File: src/rtl/pos_edge_gen.sv
`default_nettype none
// +----------------------------------------------------------------------------+
// | Module      : pos_edge_gen                                                 |
// | Description : Turns single-cycle trigger pulses into clean rising edges on |
// |               a registered level output. Each edge has a programmable high |
// |               time and a guaranteed low (recovery) time. Triggers arriving |
// |               while an edge is in progress are queued up to MAX_PEND.      |
// |               Optional macro POS_EDGE_GEN_EDGE_CNT_EN adds a 16-bit count  |
// |               of emitted rising edges on port edge_cnt.                    |
// | Revision    : 1.0 - initial release                                        |
// +----------------------------------------------------------------------------+
module pos_edge_gen #(
  parameter int CNT_W    = 8,
  parameter int MAX_PEND = 4,
  localparam int PEND_W  = $clog2(MAX_PEND + 1)
) (
  input  logic              clk,
  input  logic              rst,
  input  logic              trig,
  input  logic [CNT_W-1:0]  cfg_high,
  input  logic [CNT_W-1:0]  cfg_low,
  input  logic              ovf_clr,
  output logic              data,
  output logic              busy,
  output logic [PEND_W-1:0] pend_cnt,
  output logic              ovf
`ifdef POS_EDGE_GEN_EDGE_CNT_EN
  , output logic [15:0]     edge_cnt
`endif
);

  typedef enum logic [1:0] {
    ST_IDLE = 2'd0,
    ST_HIGH = 2'd1,
    ST_LOW  = 2'd2
  } state_t;

  localparam logic [PEND_W-1:0] C_PEND_FULL = PEND_W'(MAX_PEND);
  localparam logic [CNT_W-1:0]  C_CNT_ONE   = CNT_W'(1);

  state_t              state, state_n;
  logic [CNT_W-1:0]    hcnt, hcnt_n;
  logic [CNT_W-1:0]    lcnt, lcnt_n;
  logic [PEND_W-1:0]   pend_n;
  logic                ovf_n;
  logic                start;
  logic                have_req;
  logic                drop;
  logic [CNT_W-1:0]    high_len;
  logic [CNT_W-1:0]    low_len;

  // Zero-length phases are promoted to one cycle so every edge is visible.
  assign high_len = (cfg_high == '0) ? C_CNT_ONE : cfg_high;
  assign low_len  = (cfg_low  == '0) ? C_CNT_ONE : cfg_low;
  assign have_req = trig || (pend_cnt != '0);

  // Next-state, phase counters, trigger queue and sticky overflow.
  always_comb begin
    state_n = state;
    hcnt_n  = hcnt;
    lcnt_n  = lcnt;
    start   = 1'b0;
    pend_n  = pend_cnt;
    drop    = 1'b0;
    ovf_n   = ovf;

    case (state)
      ST_IDLE: begin
        if (have_req) start = 1'b1;
      end
      ST_HIGH: begin
        hcnt_n = hcnt - C_CNT_ONE;
        if (hcnt == C_CNT_ONE) begin
          state_n = ST_LOW;
          lcnt_n  = low_len;
        end
      end
      ST_LOW: begin
        lcnt_n = lcnt - C_CNT_ONE;
        if (lcnt == C_CNT_ONE) begin
          if (have_req) start = 1'b1;
          else          state_n = ST_IDLE;
        end
      end
      default: state_n = ST_IDLE;
    endcase

    if (start) begin
      state_n = ST_HIGH;
      hcnt_n  = high_len;
    end

    // A start prefers a queued trigger; a simultaneous new trigger then
    // takes the freed slot, so the count is unchanged and nothing drops.
    if (start && (pend_cnt != '0)) begin
      if (!trig) pend_n = pend_cnt - PEND_W'(1);
    end else if (!start && trig) begin
      if (pend_cnt == C_PEND_FULL) drop   = 1'b1;
      else                         pend_n = pend_cnt + PEND_W'(1);
    end

    // A new drop takes priority over a clear in the same cycle.
    if (drop)         ovf_n = 1'b1;
    else if (ovf_clr) ovf_n = 1'b0;
  end

  // State register and registered outputs.
  always_ff @(posedge clk) begin
    if (rst) begin
      state    <= ST_IDLE;
      hcnt     <= '0;
      lcnt     <= '0;
      pend_cnt <= '0;
      ovf      <= 1'b0;
      data     <= 1'b0;
      busy     <= 1'b0;
    end else begin
      state    <= state_n;
      hcnt     <= hcnt_n;
      lcnt     <= lcnt_n;
      pend_cnt <= pend_n;
      ovf      <= ovf_n;
      data     <= (state_n == ST_HIGH);
      busy     <= (state_n != ST_IDLE);
    end
  end

`ifdef POS_EDGE_GEN_EDGE_CNT_EN
  // Count of rising edges emitted; wraps naturally at 16 bits.
  always_ff @(posedge clk) begin
    if (rst)        edge_cnt <= '0;
    else if (start) edge_cnt <= edge_cnt + 16'd1;
  end
`endif

endmodule
`default_nettype wire

File: config.mk
export PLATFORM = ihp-sg13g2
export DESIGN_NAME = pos_edge_gen
export DESIGN_NICKNAME = d
export VERILOG_FILES = /design/src/rtl/pos_edge_gen.sv
export SDC_FILE = /design/constraint.sdc
export NUM_CORES = 1
export LEC_CHECK = 0
export BUFFER_PORTS_ARGS = -buffer_cell sg13g2_buf_2
export CAP_MARGIN = 15
export CELL_PAD_IN_SITES_DETAIL_PLACEMENT = 1
export CELL_PAD_IN_SITES_GLOBAL_PLACEMENT = 2
export CORE_AREA = 18 18 109 112
export DETAILED_ROUTE_END_ITERATION = 10
export DIE_AREA = 0 0 127 130
export PLACE_DENSITY_LB_ADDON = 0.1
export SYNTH_ARGS = -nofsm -noshare
export SYNTH_HDL_FRONTEND = slang
export SYNTH_SLANG_ARGS = --single-unit
export TNS_END_PERCENT = 100
File: constraint.sdc
create_clock -name clk -period 2.5 [get_ports clk]
set_clock_uncertainty 0.05 [all_clocks]
set_input_delay 0.375 -clock clk [delete_from_list [all_inputs] [get_ports clk]]
set_output_delay 0.375 -clock clk [all_outputs]
set_load 0.03 [all_outputs]
After elaboration in Yosys (flattened, before gate mapping) --
Index checks and enable logic that the tools add are counted.
Word-level totals: bits in registers 24, logic and storage cells 58
Cells by class: add/sub/neg operators 4, equality and inequality tests 9, multiplexer cells 23, reductions and logical operators 15
Operator list (count):
- $mux W8 | 5
- $eq A8 B1 Y1 const B | 2
- $logic_not A8 Y1 | 2
- $pmux W8 S2 | 1
- $sub A8 B1 Y8 const B | 2
- $mux W3 | 4
- $reduce_bool A2 Y1 | 5
- $mux W2 | 4
- $mux W1 | 7
- $ne A2 B2 Y1 const B | 3
- $pmux W2 S3 | 1
- $eq A2 B1 Y1 const B | 2
- $add A3 B1 Y3 const B | 1
- $eq A3 B3 Y1 const B | 1
- $reduce_and A3 Y1 | 1
- $reduce_bool A3 Y1 | 1
- $sub A3 B1 Y3 const B | 1
- $eq A2 B2 Y1 const B | 1
- $logic_and A1 B1 Y1 | 2
- $logic_not A2 Y1 | 1
- $pmux W1 S2 | 1
- $reduce_and A2 Y1 | 1
- $logic_not A1 Y1 | 1
- $logic_or A1 B1 Y1 | 1

Longest topological paths before layout --
Gate-level depths: netlist of run 1.
word-level depth 10, mapped depth 7, mapped depth without buffers 5

Least setup slack after synthesis of run 1 --
OpenSTA, ideal clock, no wires.
path type reg2reg, start point register state[0], end point register lcnt[5], setup time 0.123 ns, data arrival time 0.954 ns, path slack 1.372 ns, cell stages (with the launch flop) 7, path buffers 1, cell sequence dfrbpq_1 nor2b_1 nand4_1 buf_2 or2_1 o21ai_1 a21oi_1
On the way: word-level cells in the longest chain between the ends 3
Ends and longest elaborated chain:
- from (decl) | line 41 | state_t state, state_n;
- from (signal assigned) | line 118 | state <= state_n;
- $eq A2 B1 Y1 / $eq A2 B2 Y1 (equally long branches) | line 67 | case (state)
- $ne A2 B2 Y1 (no source line) / $reduce_bool A2 Y1 (equally long branches)
- $reduce_and A2 Y1 (no source line)
- to (signal assigned) | line 120 | lcnt <= lcnt_n;
- to (decl) | line 43 | logic [CNT_W-1:0] lcnt, lcnt_n;
Several ways; a longest one is shown, not always the timed one. A chain may end at the register's enable or synchronous reset.

Final worst setup path of run 1 --
start point register lcnt[0], end point register hcnt[1]
On the way: word-level cells in the longest chain between the ends 4
Ends and longest elaborated chain:
- $eq A8 B1 Y1 (*) | line 80 | if (lcnt == C_CNT_ONE) begin
- $mux W1 (*) | line 80
- $pmux W1 S2 (*) | line 67
- $mux W8 / $reduce_bool A2 Y1 (equally long branches)
- to (signal assigned) | line 119 | hcnt <= hcnt_n;
- to (decl) | line 42 | logic [CNT_W-1:0] hcnt, hcnt_n;
Mark *: on every way between the ends. The rest lies on a longest branch, timed or not.

==> results of run 1 <==
-- stage by stage --
| step | instance area, um^2 | total power, mW | setup slack [ns] |
|---|---|---|---|
| 2_1_floorplan | 2956 | 0.7125 | 1.372 |
| 3_3_place_gp | 3139 | 0.7572 | 0.9660 |
| 3_5_place_dp | 3139 | 0.7591 | 0.9723 |
| 4_1_cts | 3217 | 0.9224 | 0.9300 |
| 5_1_grt | 3217 | 0.9606 | 0.8062 |
| 6_report | 3217 | 0.9112 | 0.9868 |
-- kinds of logic (layout without fill, tap and decap cells) --
family          count (synthesis)  in the layout  synth area share
simple gates                   84             84            0.3044
compound gates                 53             53            0.1843
flops                          23             23            0.4030
buf+inv                        17             50           0.05906
xor+xnor                        4              4           0.02077
mux                             4              4           0.02596
other cells                     1             23          0.002596
-- metal layers --
metal   vias to the layer above  wire length, um  global-route usage
Metal4                        0               72                   0
Metal3                       17             2363             0.07598
Metal1                      775                -                   -
Metal2                      620             3529              0.1388
Metal5                        -                0                   0
-- report_power, final --
group	switching, mW	internal [mW]
clock network	0.0848	0.0751
registers	0.0267	0.542
logic	0.101	0.0818
total	0.212	0.699
-- final cells by class --
type / count / area, um^2 / area share
Tie cell: 23 / 166.9 / 0.05189
Clock inverter: 1 / 5.443 / 0.001692
Multi-Input combinational cell: 145 / 1497 / 0.4653
Inverter: 9 / 48.99 / 0.01523
Timing Repair Buffer: 35 / 299.4 / 0.09306
Sequential cell: 23 / 1127 / 0.3503
Clock buffer: 5 / 72.58 / 0.02256
-- worst max path at each step --
stage,start,endpoint,slack [ns]
after detailed placement,lcnt[0],hcnt[1],0.97
after floorplan,state[0],lcnt[5],1.37
after global placement,lcnt[0],hcnt[3],0.97
after global routing,lcnt[2],hcnt[3],0.81
after CTS,lcnt[0],hcnt[1],0.93
final,lcnt[0],hcnt[1],0.99
-- Yosys cell counts, types with 5 or more instances --
cell | instances | area share
sg13g2_inv_1 | 9 | 0.018
sg13g2_nor4_1 | 6 | 0.023
sg13g2_dfrbpq_1 | 23 | 0.40
sg13g2_nor3_1 | 9 | 0.029
sg13g2_nand2b_1 | 10 | 0.032
sg13g2_nor2_1 | 13 | 0.034
sg13g2_o21ai_1 | 14 | 0.045
sg13g2_nand3_1 | 8 | 0.026
sg13g2_nor2b_1 | 7 | 0.023
sg13g2_nor4_2 | 6 | 0.047
sg13g2_or2_1 | 7 | 0.023
sg13g2_nand2_1 | 5 | 0.013
sg13g2_a21oi_1 | 29 | 0.094
-- worst max-delay path: stages, from the launching register on --
cell	delay, ns
sg13g2_dfrbpq_1	0.27
sg13g2_nor2b_1	0.16
sg13g2_nand3_1	0.34
sg13g2_a21oi_2	0.21
sg13g2_buf_1	0.17
sg13g2_a21oi_1	0.09
sg13g2_a21oi_1	0.09
-- flip-flops by register name, indices dropped and copies added, names as in the netlist --
signal,cells
pend_cnt,3
ovf,1
hcnt,8
state,2
busy,1
lcnt,8
==> out/results.ini, run 1 <==
[run_status]
outcome = complete, no violations

[setup_path]
critical_path_end_type = flop
worst_r2r_endpoint = hcnt[1]
ff2ff_setup_slack_ns = 0.99
worst_r2r_startpoint = lcnt[0]
path_class = reg -> reg
critPathRequiredTime_ns = 2.52
crit_arrival_ns = 1.53
setup.worst_path.start_class = flop
worstRegToRegCells = 6
worst-path-max-fanout = 8

[placed_design]
io_buffer_count = 25
numPlacedInstances = 235
dp.final_hpwl_um = 4823
globalplace.congestion = 0.4984

[floorplanning]
floorplan.die_area_mm2 = 0.01651
tapCellCount = 0
fp.coreArea_mm2 = 0.008230
floorplan.rows = 24
die_width_um = 127
starting_utilization_of_the_core_area = 0.3397
io-pin-count = 26
floorplan.die.height_um = 130

[synth]
synth.ff_latch_count = 23
synthesis.instances = 186
syn-cell-area_mm2 = 0.002796
syn_avg_cell_area_um2 = 15.03
dominantRegCellSynth = sg13g2_dfrbpq_1
synthDistinctLibCells = 31
seq_area_frac_synth = 0.4030
yosys_warnings = 1

[cts]
tritoncts_num_sinks = 23
cts_post_setup_buffers_inserted = 0
cts-resized-gates = 0
cts_inserted_buffers = 5
hold_buffers = 0
insertion_delay_ns = 0.19
cts.root.buffer_cell = sg13g2_buf_4
ctsLongestPathBuffers = 2
clock_tree.htree_level_count = 2
worst_setup_hold_path_clk_slew_ns = 0.05
tritoncts = built

[job]
cap_violations = 0

[min_path]
hold_start = ovf
hold_path.class = reg -> reg
worst_hold_path_cell_count = 2
whs_endpoint = ovf

[layout]
layoutNonFillerInstCount = 241
most-common-layout-cells = sg13g2_a21oi_1 (29), sg13g2_buf_2 (25), sg13g2_dfrbpq_1 (23), sg13g2_tiehi (23), sg13g2_o21ai_1 (14)
layout_commonest_cell = sg13g2_a21oi_1
num-nets-final = 262
fillerInstances = 624
post_route_cells_drive_above_1_share = 0.1618
antenna_cells_inserted = 0
area_delta_synth_final_pct = 15.06
finished_core_util = 0.3909

[detailed_routing]
avgViaCountPerCell = 5.859
drc = 0
via_count_of_the_routed_design = 1412
drc_marker_count_from_the_first_detailed_route_iteration = 53
drt-wirelength-per-cell_um = 24.75
detailedRoute.firstPassIterationCount = 4
wirelength_um = 5965
final_antenna_net_count = 0

[pwr]
pwr_density_cell_mw_per_mm2 = 283.2
ir_drop_uv = 1728
leakage_nw = 298.3

[sta]
rsz_0062_raised_after_global_routing = false
fmax_mhz = 660.9
finalMaxSlewViolations = 0
fin_crit_sh = 0.6053
slew_headroom = 0.8137
period_minus_slack_ns = 1.513
drv_fanout = 0
final-setup-viol-count = 0
hold_viol_final = 0
setup_tns_ns = 0
slew_at_the_pin_with_the_worst_max_slew_slack_ns = 0.4670
worst_hold_slack_ns = 0.2695

[global_route]
grt_pass1_vias = 1524
grt_overflow = 0
grt_pass1_wl_um = 9612
antenna_found_initial = 0
global_route.usage.total = 0.05204
pin_count_of_the_biggest_net_entering_global_routing = 9

Note: power is estimated with default switching activity, not from simulation.
==> run 2, diff against run 1 <==
Settings changed: CORE_AREA 18 18 109 112 to 18 18 112 115, DIE_AREA 0 0 127 130 to 0 0 130 133.
Clock period 2.5 ns to 1.3 ns, I/O delays scaled along.
==> out/results.ini, run 2 (same netlist as run 1, synthesis figures left out) <==
[cts]
ctsLongestPathBuffers = 2  ; unchanged
clock_tree.htree_level_count = 2  ; unchanged
cts_inserted_buffers = 5  ; unchanged
cts.root.buffer_cell = sg13g2_buf_4
tritoncts = built
tritoncts_num_sinks = 23  ; unchanged
insertion_delay_ns = 0.20  ; about the same
worst_setup_hold_path_clk_slew_ns = 0.05  ; about the same

[floorplanning]
fp.coreArea_mm2 = 0.008845  ; +7.5%
starting_utilization_of_the_core_area = 0.3161  ; -0.02362
io-pin-count = 26  ; unchanged
tapCellCount = 0  ; unchanged
die_width_um = 130  ; +2.4%
floorplan.rows = 25  ; +4.2%
floorplan.die.height_um = 133  ; +2.3%
floorplan.die_area_mm2 = 0.01729  ; +4.7%

[pwr]
ir_drop_uv = 3239  ; +87%
leakage_nw = 330.9  ; +11%
power_frac_comb = 0.214  ; +0.014
pwr_density_cell_mw_per_mm2 = 540.2  ; +91%
power.net_switching_mw = 0.4286  ; +100%
share_seq_of_total_power = 0.610  ; -0.014
internal_power_mw = 1.365  ; +95%
power.share.switching = 0.2390  ; +0.006000
clock_power_share = 0.176  ; about the same

[sta]
fin_crit_sh = 0.9191  ; +0.3139
rsz_0062_raised_after_global_routing = false
slew_at_the_pin_with_the_worst_max_slew_slack_ns = 0.2578  ; -0.2092 ns
final.setup.worst_slack_ns = 0.1051  ; -0.8817 ns
hold_viol_final = 0  ; unchanged
fmax_mhz = 836.9  ; +27%
worst_hold_slack_ns = 0.1082  ; -0.1613 ns
drv_fanout = 0  ; unchanged
period_minus_slack_ns = 1.195  ; -0.3183 ns
setup_tns_ns = 0  ; unchanged
finalMaxSlewViolations = 0  ; unchanged
final-setup-viol-count = 0  ; unchanged
slew_headroom = 0.8972  ; +0.08343

[detailed_routing]
final_antenna_net_count = 0  ; unchanged
drc = 0  ; unchanged
wirelength_um = 6376  ; +6.9%
drc_marker_count_from_the_first_detailed_route_iteration = 51  ; -3.8%
drt-wirelength-per-cell_um = 25.50  ; +3.0%
detailedRoute.firstPassIterationCount = 4  ; unchanged
avgViaCountPerCell = 5.924  ; +1.1%
via_count_of_the_routed_design = 1481  ; +4.9%

[setup_path]
worst-path-max-fanout = 6  ; -2
critical_path_end_type = flop
critPathRequiredTime_ns = 1.32  ; -1.20 ns
crit_arrival_ns = 1.21  ; -0.32 ns
worstRegToRegCells = 5  ; -1
worst_r2r_endpoint = lcnt[7]
worstSetupStartpoint = hcnt[5]
path_class = reg -> reg
setup.worst_path.start_class = flop
worst_r2r_startpoint = hcnt[5]
ff2ff_setup_slack_ns = 0.11  ; -0.88 ns

[global_route]
grt_pass1_wl_um = 10300  ; +7.1%
global_route.usage.total = 0.05384  ; +0.001806
grt_overflow = 0  ; unchanged
antenna_found_initial = 0  ; unchanged
grt_pass1_vias = 1619  ; +6.2%
pin_count_of_the_biggest_net_entering_global_routing = 9  ; unchanged

[placed_design]
placement.setup.worst_slack_ns = 0.05613  ; -0.9162 ns
globalplace.congestion = 0.4657  ; -6.6%
dp.final_hpwl_um = 5075  ; +5.2%
io_buffer_count = 25  ; unchanged

[run_status]
outcome = complete, no violations

[layout]
top_regs = hcnt (8), lcnt (8), pend_cnt (3)
most-common-layout-cells = sg13g2_a21oi_1 (29), sg13g2_buf_2 (25), sg13g2_tiehi (23)
finished_core_util = 0.3754  ; -0.01549
post_route_cells_drive_above_1_share = 0.1800  ; +0.01817
antenna_cells_inserted = 0  ; unchanged
num-nets-final = 271  ; +3.4%
layout_commonest_cell = sg13g2_a21oi_1
area_delta_synth_final_pct = 18.75

[min_path]
whs_endpoint = state[1]
hold_path.class = in -> reg
hold_start = rst
worst_hold_path_cell_count = 2  ; unchanged

[job]
cap_violations = 0  ; unchanged

-- run 2: cell count changes in the layout (fill, tap and decap cells not counted) --
cell / previous run / this run
sg13g2_dfrbpq_2: 0 / 2
sg13g2_nand2b_1: 10 / 8
sg13g2_nand2b_2: 0 / 2
sg13g2_dfrbpq_1: 23 / 21
sg13g2_buf_8: 0 / 1
sg13g2_buf_1: 10 / 17
sg13g2_buf_4: 5 / 6
-- run 2: worst max path at each step --
stage | end | slack (ns) | cells after the start
finish | lcnt[7] | 0.11 | 5
floorplan | lcnt[5] | 0.17 | 6
CTS | lcnt[7] | 0.04 | 5
global placement | lcnt[7] | 0.06 | 5
global route | hcnt[7] | 0.002 | 7
detailed placement | lcnt[7] | 0.06 | 5
-- run 2: through the flow --
step | cells | cell area [um^2] | power [mW]
after floorplan | 208 | 2956 | 1.370
after global placement | 242 | 3213 | 1.474
after detailed placement | 242 | 3213 | 1.478
after CTS | 248 | 3291 | 1.803
after global routing | 250 | 3320 | 1.890
final | 250 | 3320 | 1.794
-- run 2: cell type report --
class | instances | area [um^2]
clock buffers | 5 | 72.58
flip-flops and latches | 23 | 1130
inverters | 9 | 48.99
tie cells | 23 | 166.9
multi-input cells | 145 | 1508
fillers | 680 | 5525
clock inverters | 1 | 5.443
repair buffers | 44 | 388.3
-- run 2: power by group through the flow --
stage / Combinational, mW / Clock (mW) / Sequential [mW]
CTS: 0.377 / 0.335 / 1.09
floorplan: 0.264 / 0 / 1.11
detailed placement: 0.375 / 0 / 1.10
finish: 0.383 / 0.316 / 1.09
global placement: 0.372 / 0 / 1.10
global route: 0.429 / 0.362 / 1.10
-- run 2: repair_timing --
item,CTS,global route
endpoints found under the hold margin,0,0
setup buffers,0,2
gates resized for setup,0,4
hold buffers,0,0
setup endpoints to repair,0,8
-- run 2: per-layer routing --
layer | up-vias | routed length, um | GRT usage
Metal2 | 673 | 3648 | 0.1430
Metal5 | - | 0 | 0
Metal1 | 790 | - | -
Metal4 | 0 | 125 | 0.002782
Metal3 | 18 | 2602 | 0.07926
-- run 2: critical path, cell delays in order (launching register included) --
cell and delay [ns]:
sg13g2_dfrbpq_1 0.21, sg13g2_nor4_2 0.23, sg13g2_nand3_1 0.19, sg13g2_nor2_2 0.18, sg13g2_a22oi_1 0.11, sg13g2_a21oi_1 0.09
==> run 3, diff against run 2 <==
Settings changed: PLACE_DENSITY from default to 0.85, PLACE_DENSITY_LB_ADDON 0.1 to default.
==> out/results.ini, run 3 (same netlist as run 1, synthesis figures left out) <==
[sta]
final-setup-viol-count = 0  ; unchanged
rsz_0062_raised_after_global_routing = true
slew_at_the_pin_with_the_worst_max_slew_slack_ns = 0.2724  ; +0.01454 ns
finalMaxSlewViolations = 0  ; unchanged
slew_headroom = 0.8914  ; -0.005799
hold_viol_final = 0  ; unchanged
fmax_mhz = 824.1  ; -1.5%
worst_hold_slack_ns = 0.1384  ; +0.03019 ns
period_minus_slack_ns = 1.213  ; +0.01860 ns
drv_fanout = 0  ; unchanged
fin_crit_sh = 0.9334  ; +0.01431
final.setup.worst_slack_ns = 0.08652  ; -0.01860 ns

[layout]
post_route_cells_drive_above_1_share = 0.1744  ; -0.005581
area_delta_synth_final_pct = 20.05
layoutNonFillerInstCount = 258  ; +3.2%
num-nets-final = 279  ; +3.0%
fillerInstances = 669  ; -1.6%
layout_commonest_cell = sg13g2_a21oi_1
multi_input_area_mm2 = 0.001497  ; -0.72%
antenna_cells_inserted = 0  ; unchanged
top_regs = hcnt (8), lcnt (8), pend_cnt (3)
most-common-layout-cells = sg13g2_a21oi_1 (29), sg13g2_buf_2 (28), sg13g2_tiehi (23), sg13g2_buf_1 (23), sg13g2_dfrbpq_1 (21)
fin_area_mm2 = 0.003357  ; +1.1%
area.sequential_mm2 = 0.001130  ; unchanged

[pwr]
internal_power_mw = 1.362  ; -0.22%
power.net_switching_mw = 0.4206  ; -1.9%
power_frac_comb = 0.213  ; about the same
share_seq_of_total_power = 0.611  ; about the same
power.share.switching = 0.2359  ; -0.003035
ir_drop_uv = 3873  ; +20%
clock_power_share = 0.176  ; about the same
total_power_mw = 1.783  ; -0.62%
leakage_nw = 327.3  ; -1.1%
pwr_density_cell_mw_per_mm2 = 531.0  ; -1.7%

[detailed_routing]
drc = 0  ; unchanged
wirelength_um = 5974  ; -6.3%
final_antenna_net_count = 0  ; unchanged
drc_marker_count_from_the_first_detailed_route_iteration = 63  ; +24%
routed-wl-metal4_um = 26  ; -79%
via_count_of_the_routed_design = 1491  ; +0.68%
drt-wirelength-per-cell_um = 23.16  ; -9.2%
avgViaCountPerCell = 5.779  ; -2.4%
wl_metal2_um = 3320  ; -9.0%
wl_metal3_um = 2627  ; +0.96%
detailedRoute.firstPassIterationCount = 4  ; unchanged

[setup_path]
crit_arrival_ns = 1.23  ; +0.02 ns
timing.critical_path.to = lcnt[2]
worst_r2r_startpoint = hcnt[3]
worst-path-max-fanout = 6  ; unchanged
critPathRequiredTime_ns = 1.32  ; about the same
ff2ff_setup_slack_ns = 0.09  ; -0.02 ns
critical_path_end_type = flop
path_class = reg -> reg
worstRegToRegCells = 5  ; unchanged
setup.worst_path.start_class = flop
worstSetupStartpoint = hcnt[3]
worst_r2r_endpoint = lcnt[2]

[global_route]
global_route.usage.total = 0.04868  ; -0.005161
grt_overflow = 0  ; unchanged
pin_count_of_the_biggest_net_entering_global_routing = 9  ; unchanged
antenna_found_initial = 0  ; unchanged
grt_pass1_wl_um = 9489  ; -7.8%
grt_pass1_vias = 1563  ; -3.5%

[placed_design]
globalplace.congestion = 0.4653  ; about the same
numPlacedInstances = 247  ; +2.1%
dp.final_hpwl_um = 4685  ; -7.7%
placed_cell_area_mm2 = 0.003235  ; +0.68%
placement.setup.worst_slack_ns = 0.05251  ; -0.003618 ns
io_buffer_count = 25  ; unchanged

[cts]
clock_tree.htree_level_count = 2  ; unchanged
ctsLongestPathBuffers = 2  ; unchanged
cts_inserted_buffers = 5  ; unchanged
cts.root.buffer_cell = sg13g2_buf_4
tritoncts = built
worst_setup_hold_path_clk_slew_ns = 0.05  ; about the same
insertion_delay_ns = 0.20  ; about the same
tritoncts_num_sinks = 23  ; unchanged

[job]
cap_violations = 0  ; unchanged

[floorplanning]
starting_utilization_of_the_core_area = 0.3161  ; unchanged
fp.coreArea_mm2 = 0.008845  ; unchanged
floorplan.die_area_mm2 = 0.01729  ; unchanged
floorplan.rows = 25  ; unchanged
die_width_um = 130  ; unchanged
floorplan.die.height_um = 133  ; unchanged
io-pin-count = 26  ; unchanged
tapCellCount = 0  ; unchanged

[run_status]
outcome = complete, no violations

[min_path]
hold_path.class = in -> reg

-- run 3: cell count changes in the layout (fill, tap and decap cells not counted), sizes merged --
cell / previous run / this run
buf: 49 / 57
-- run 3: how the worst min path moves through the flow --
stage	start	endpoint	slack [ns]	cells past startpoint
after floorplan	lcnt[7]	lcnt[7]	0.24	2
after global placement	ovf	ovf	0.24	2
after detailed placement	ovf	ovf	0.24	2
after CTS	cfg_high[5]	hcnt[5]	0.13	3
after global routing	cfg_high[5]	hcnt[5]	0.13	3
final	cfg_high[2]	hcnt[2]	0.14	3
-- run 3: final cells by class --
class	count	share of cell area
Multi-Input combinational cell	145	0.4459
Tie cell	23	0.04973
Sequential cell	23	0.3368
Inverter	9	0.01459
Timing Repair Buffer	52	0.1297
Clock buffer	5	0.02162
Clock inverter	1	0.001622
-- run 3: critical path, stage by stage, from the launching register on --
cell	delay [ns]
sg13g2_dfrbpq_2	0.21
sg13g2_nor4_2	0.24
sg13g2_nand3_1	0.21
sg13g2_nor2_2	0.18
sg13g2_nor3_1	0.08
sg13g2_nor4_2	0.12
-- run 3: repair_timing --
item,4_1_cts,5_1_grt
hold buffers,0,0
setup endpoints to repair,0,9
resized for setup,0,3
setup buffers,0,5
-- run 3: power groups by stage --
stage / Combinational (mW) / Sequential (mW) / Clock [mW]
2_1_floorplan: 0.264 / 1.11 / 0
3_3_place_gp: 0.366 / 1.10 / 0
3_5_place_dp: 0.370 / 1.10 / 0
4_1_cts: 0.371 / 1.09 / 0.328
5_1_grt: 0.424 / 1.09 / 0.355
6_report: 0.380 / 1.09 / 0.314
-- run 3: layer usage --
layer   GRT usage  part of all wire
Metal2     0.1246              0.56
Metal3    0.07685              0.44
Metal4          0            0.0044
Metal5          0                 0
-- run 3: metrics by stage --
| stage | setup TNS, ns | utilization |
|---|---|---|
| floorplan | 0 | - |
| global placement | 0 | 0.3657 |
| detailed placement | 0 | 0.3657 |
| CTS | 0 | 0.3746 |
| global route | -0.06389 | 0.3795 |
| finish | 0 | 0.3795 |
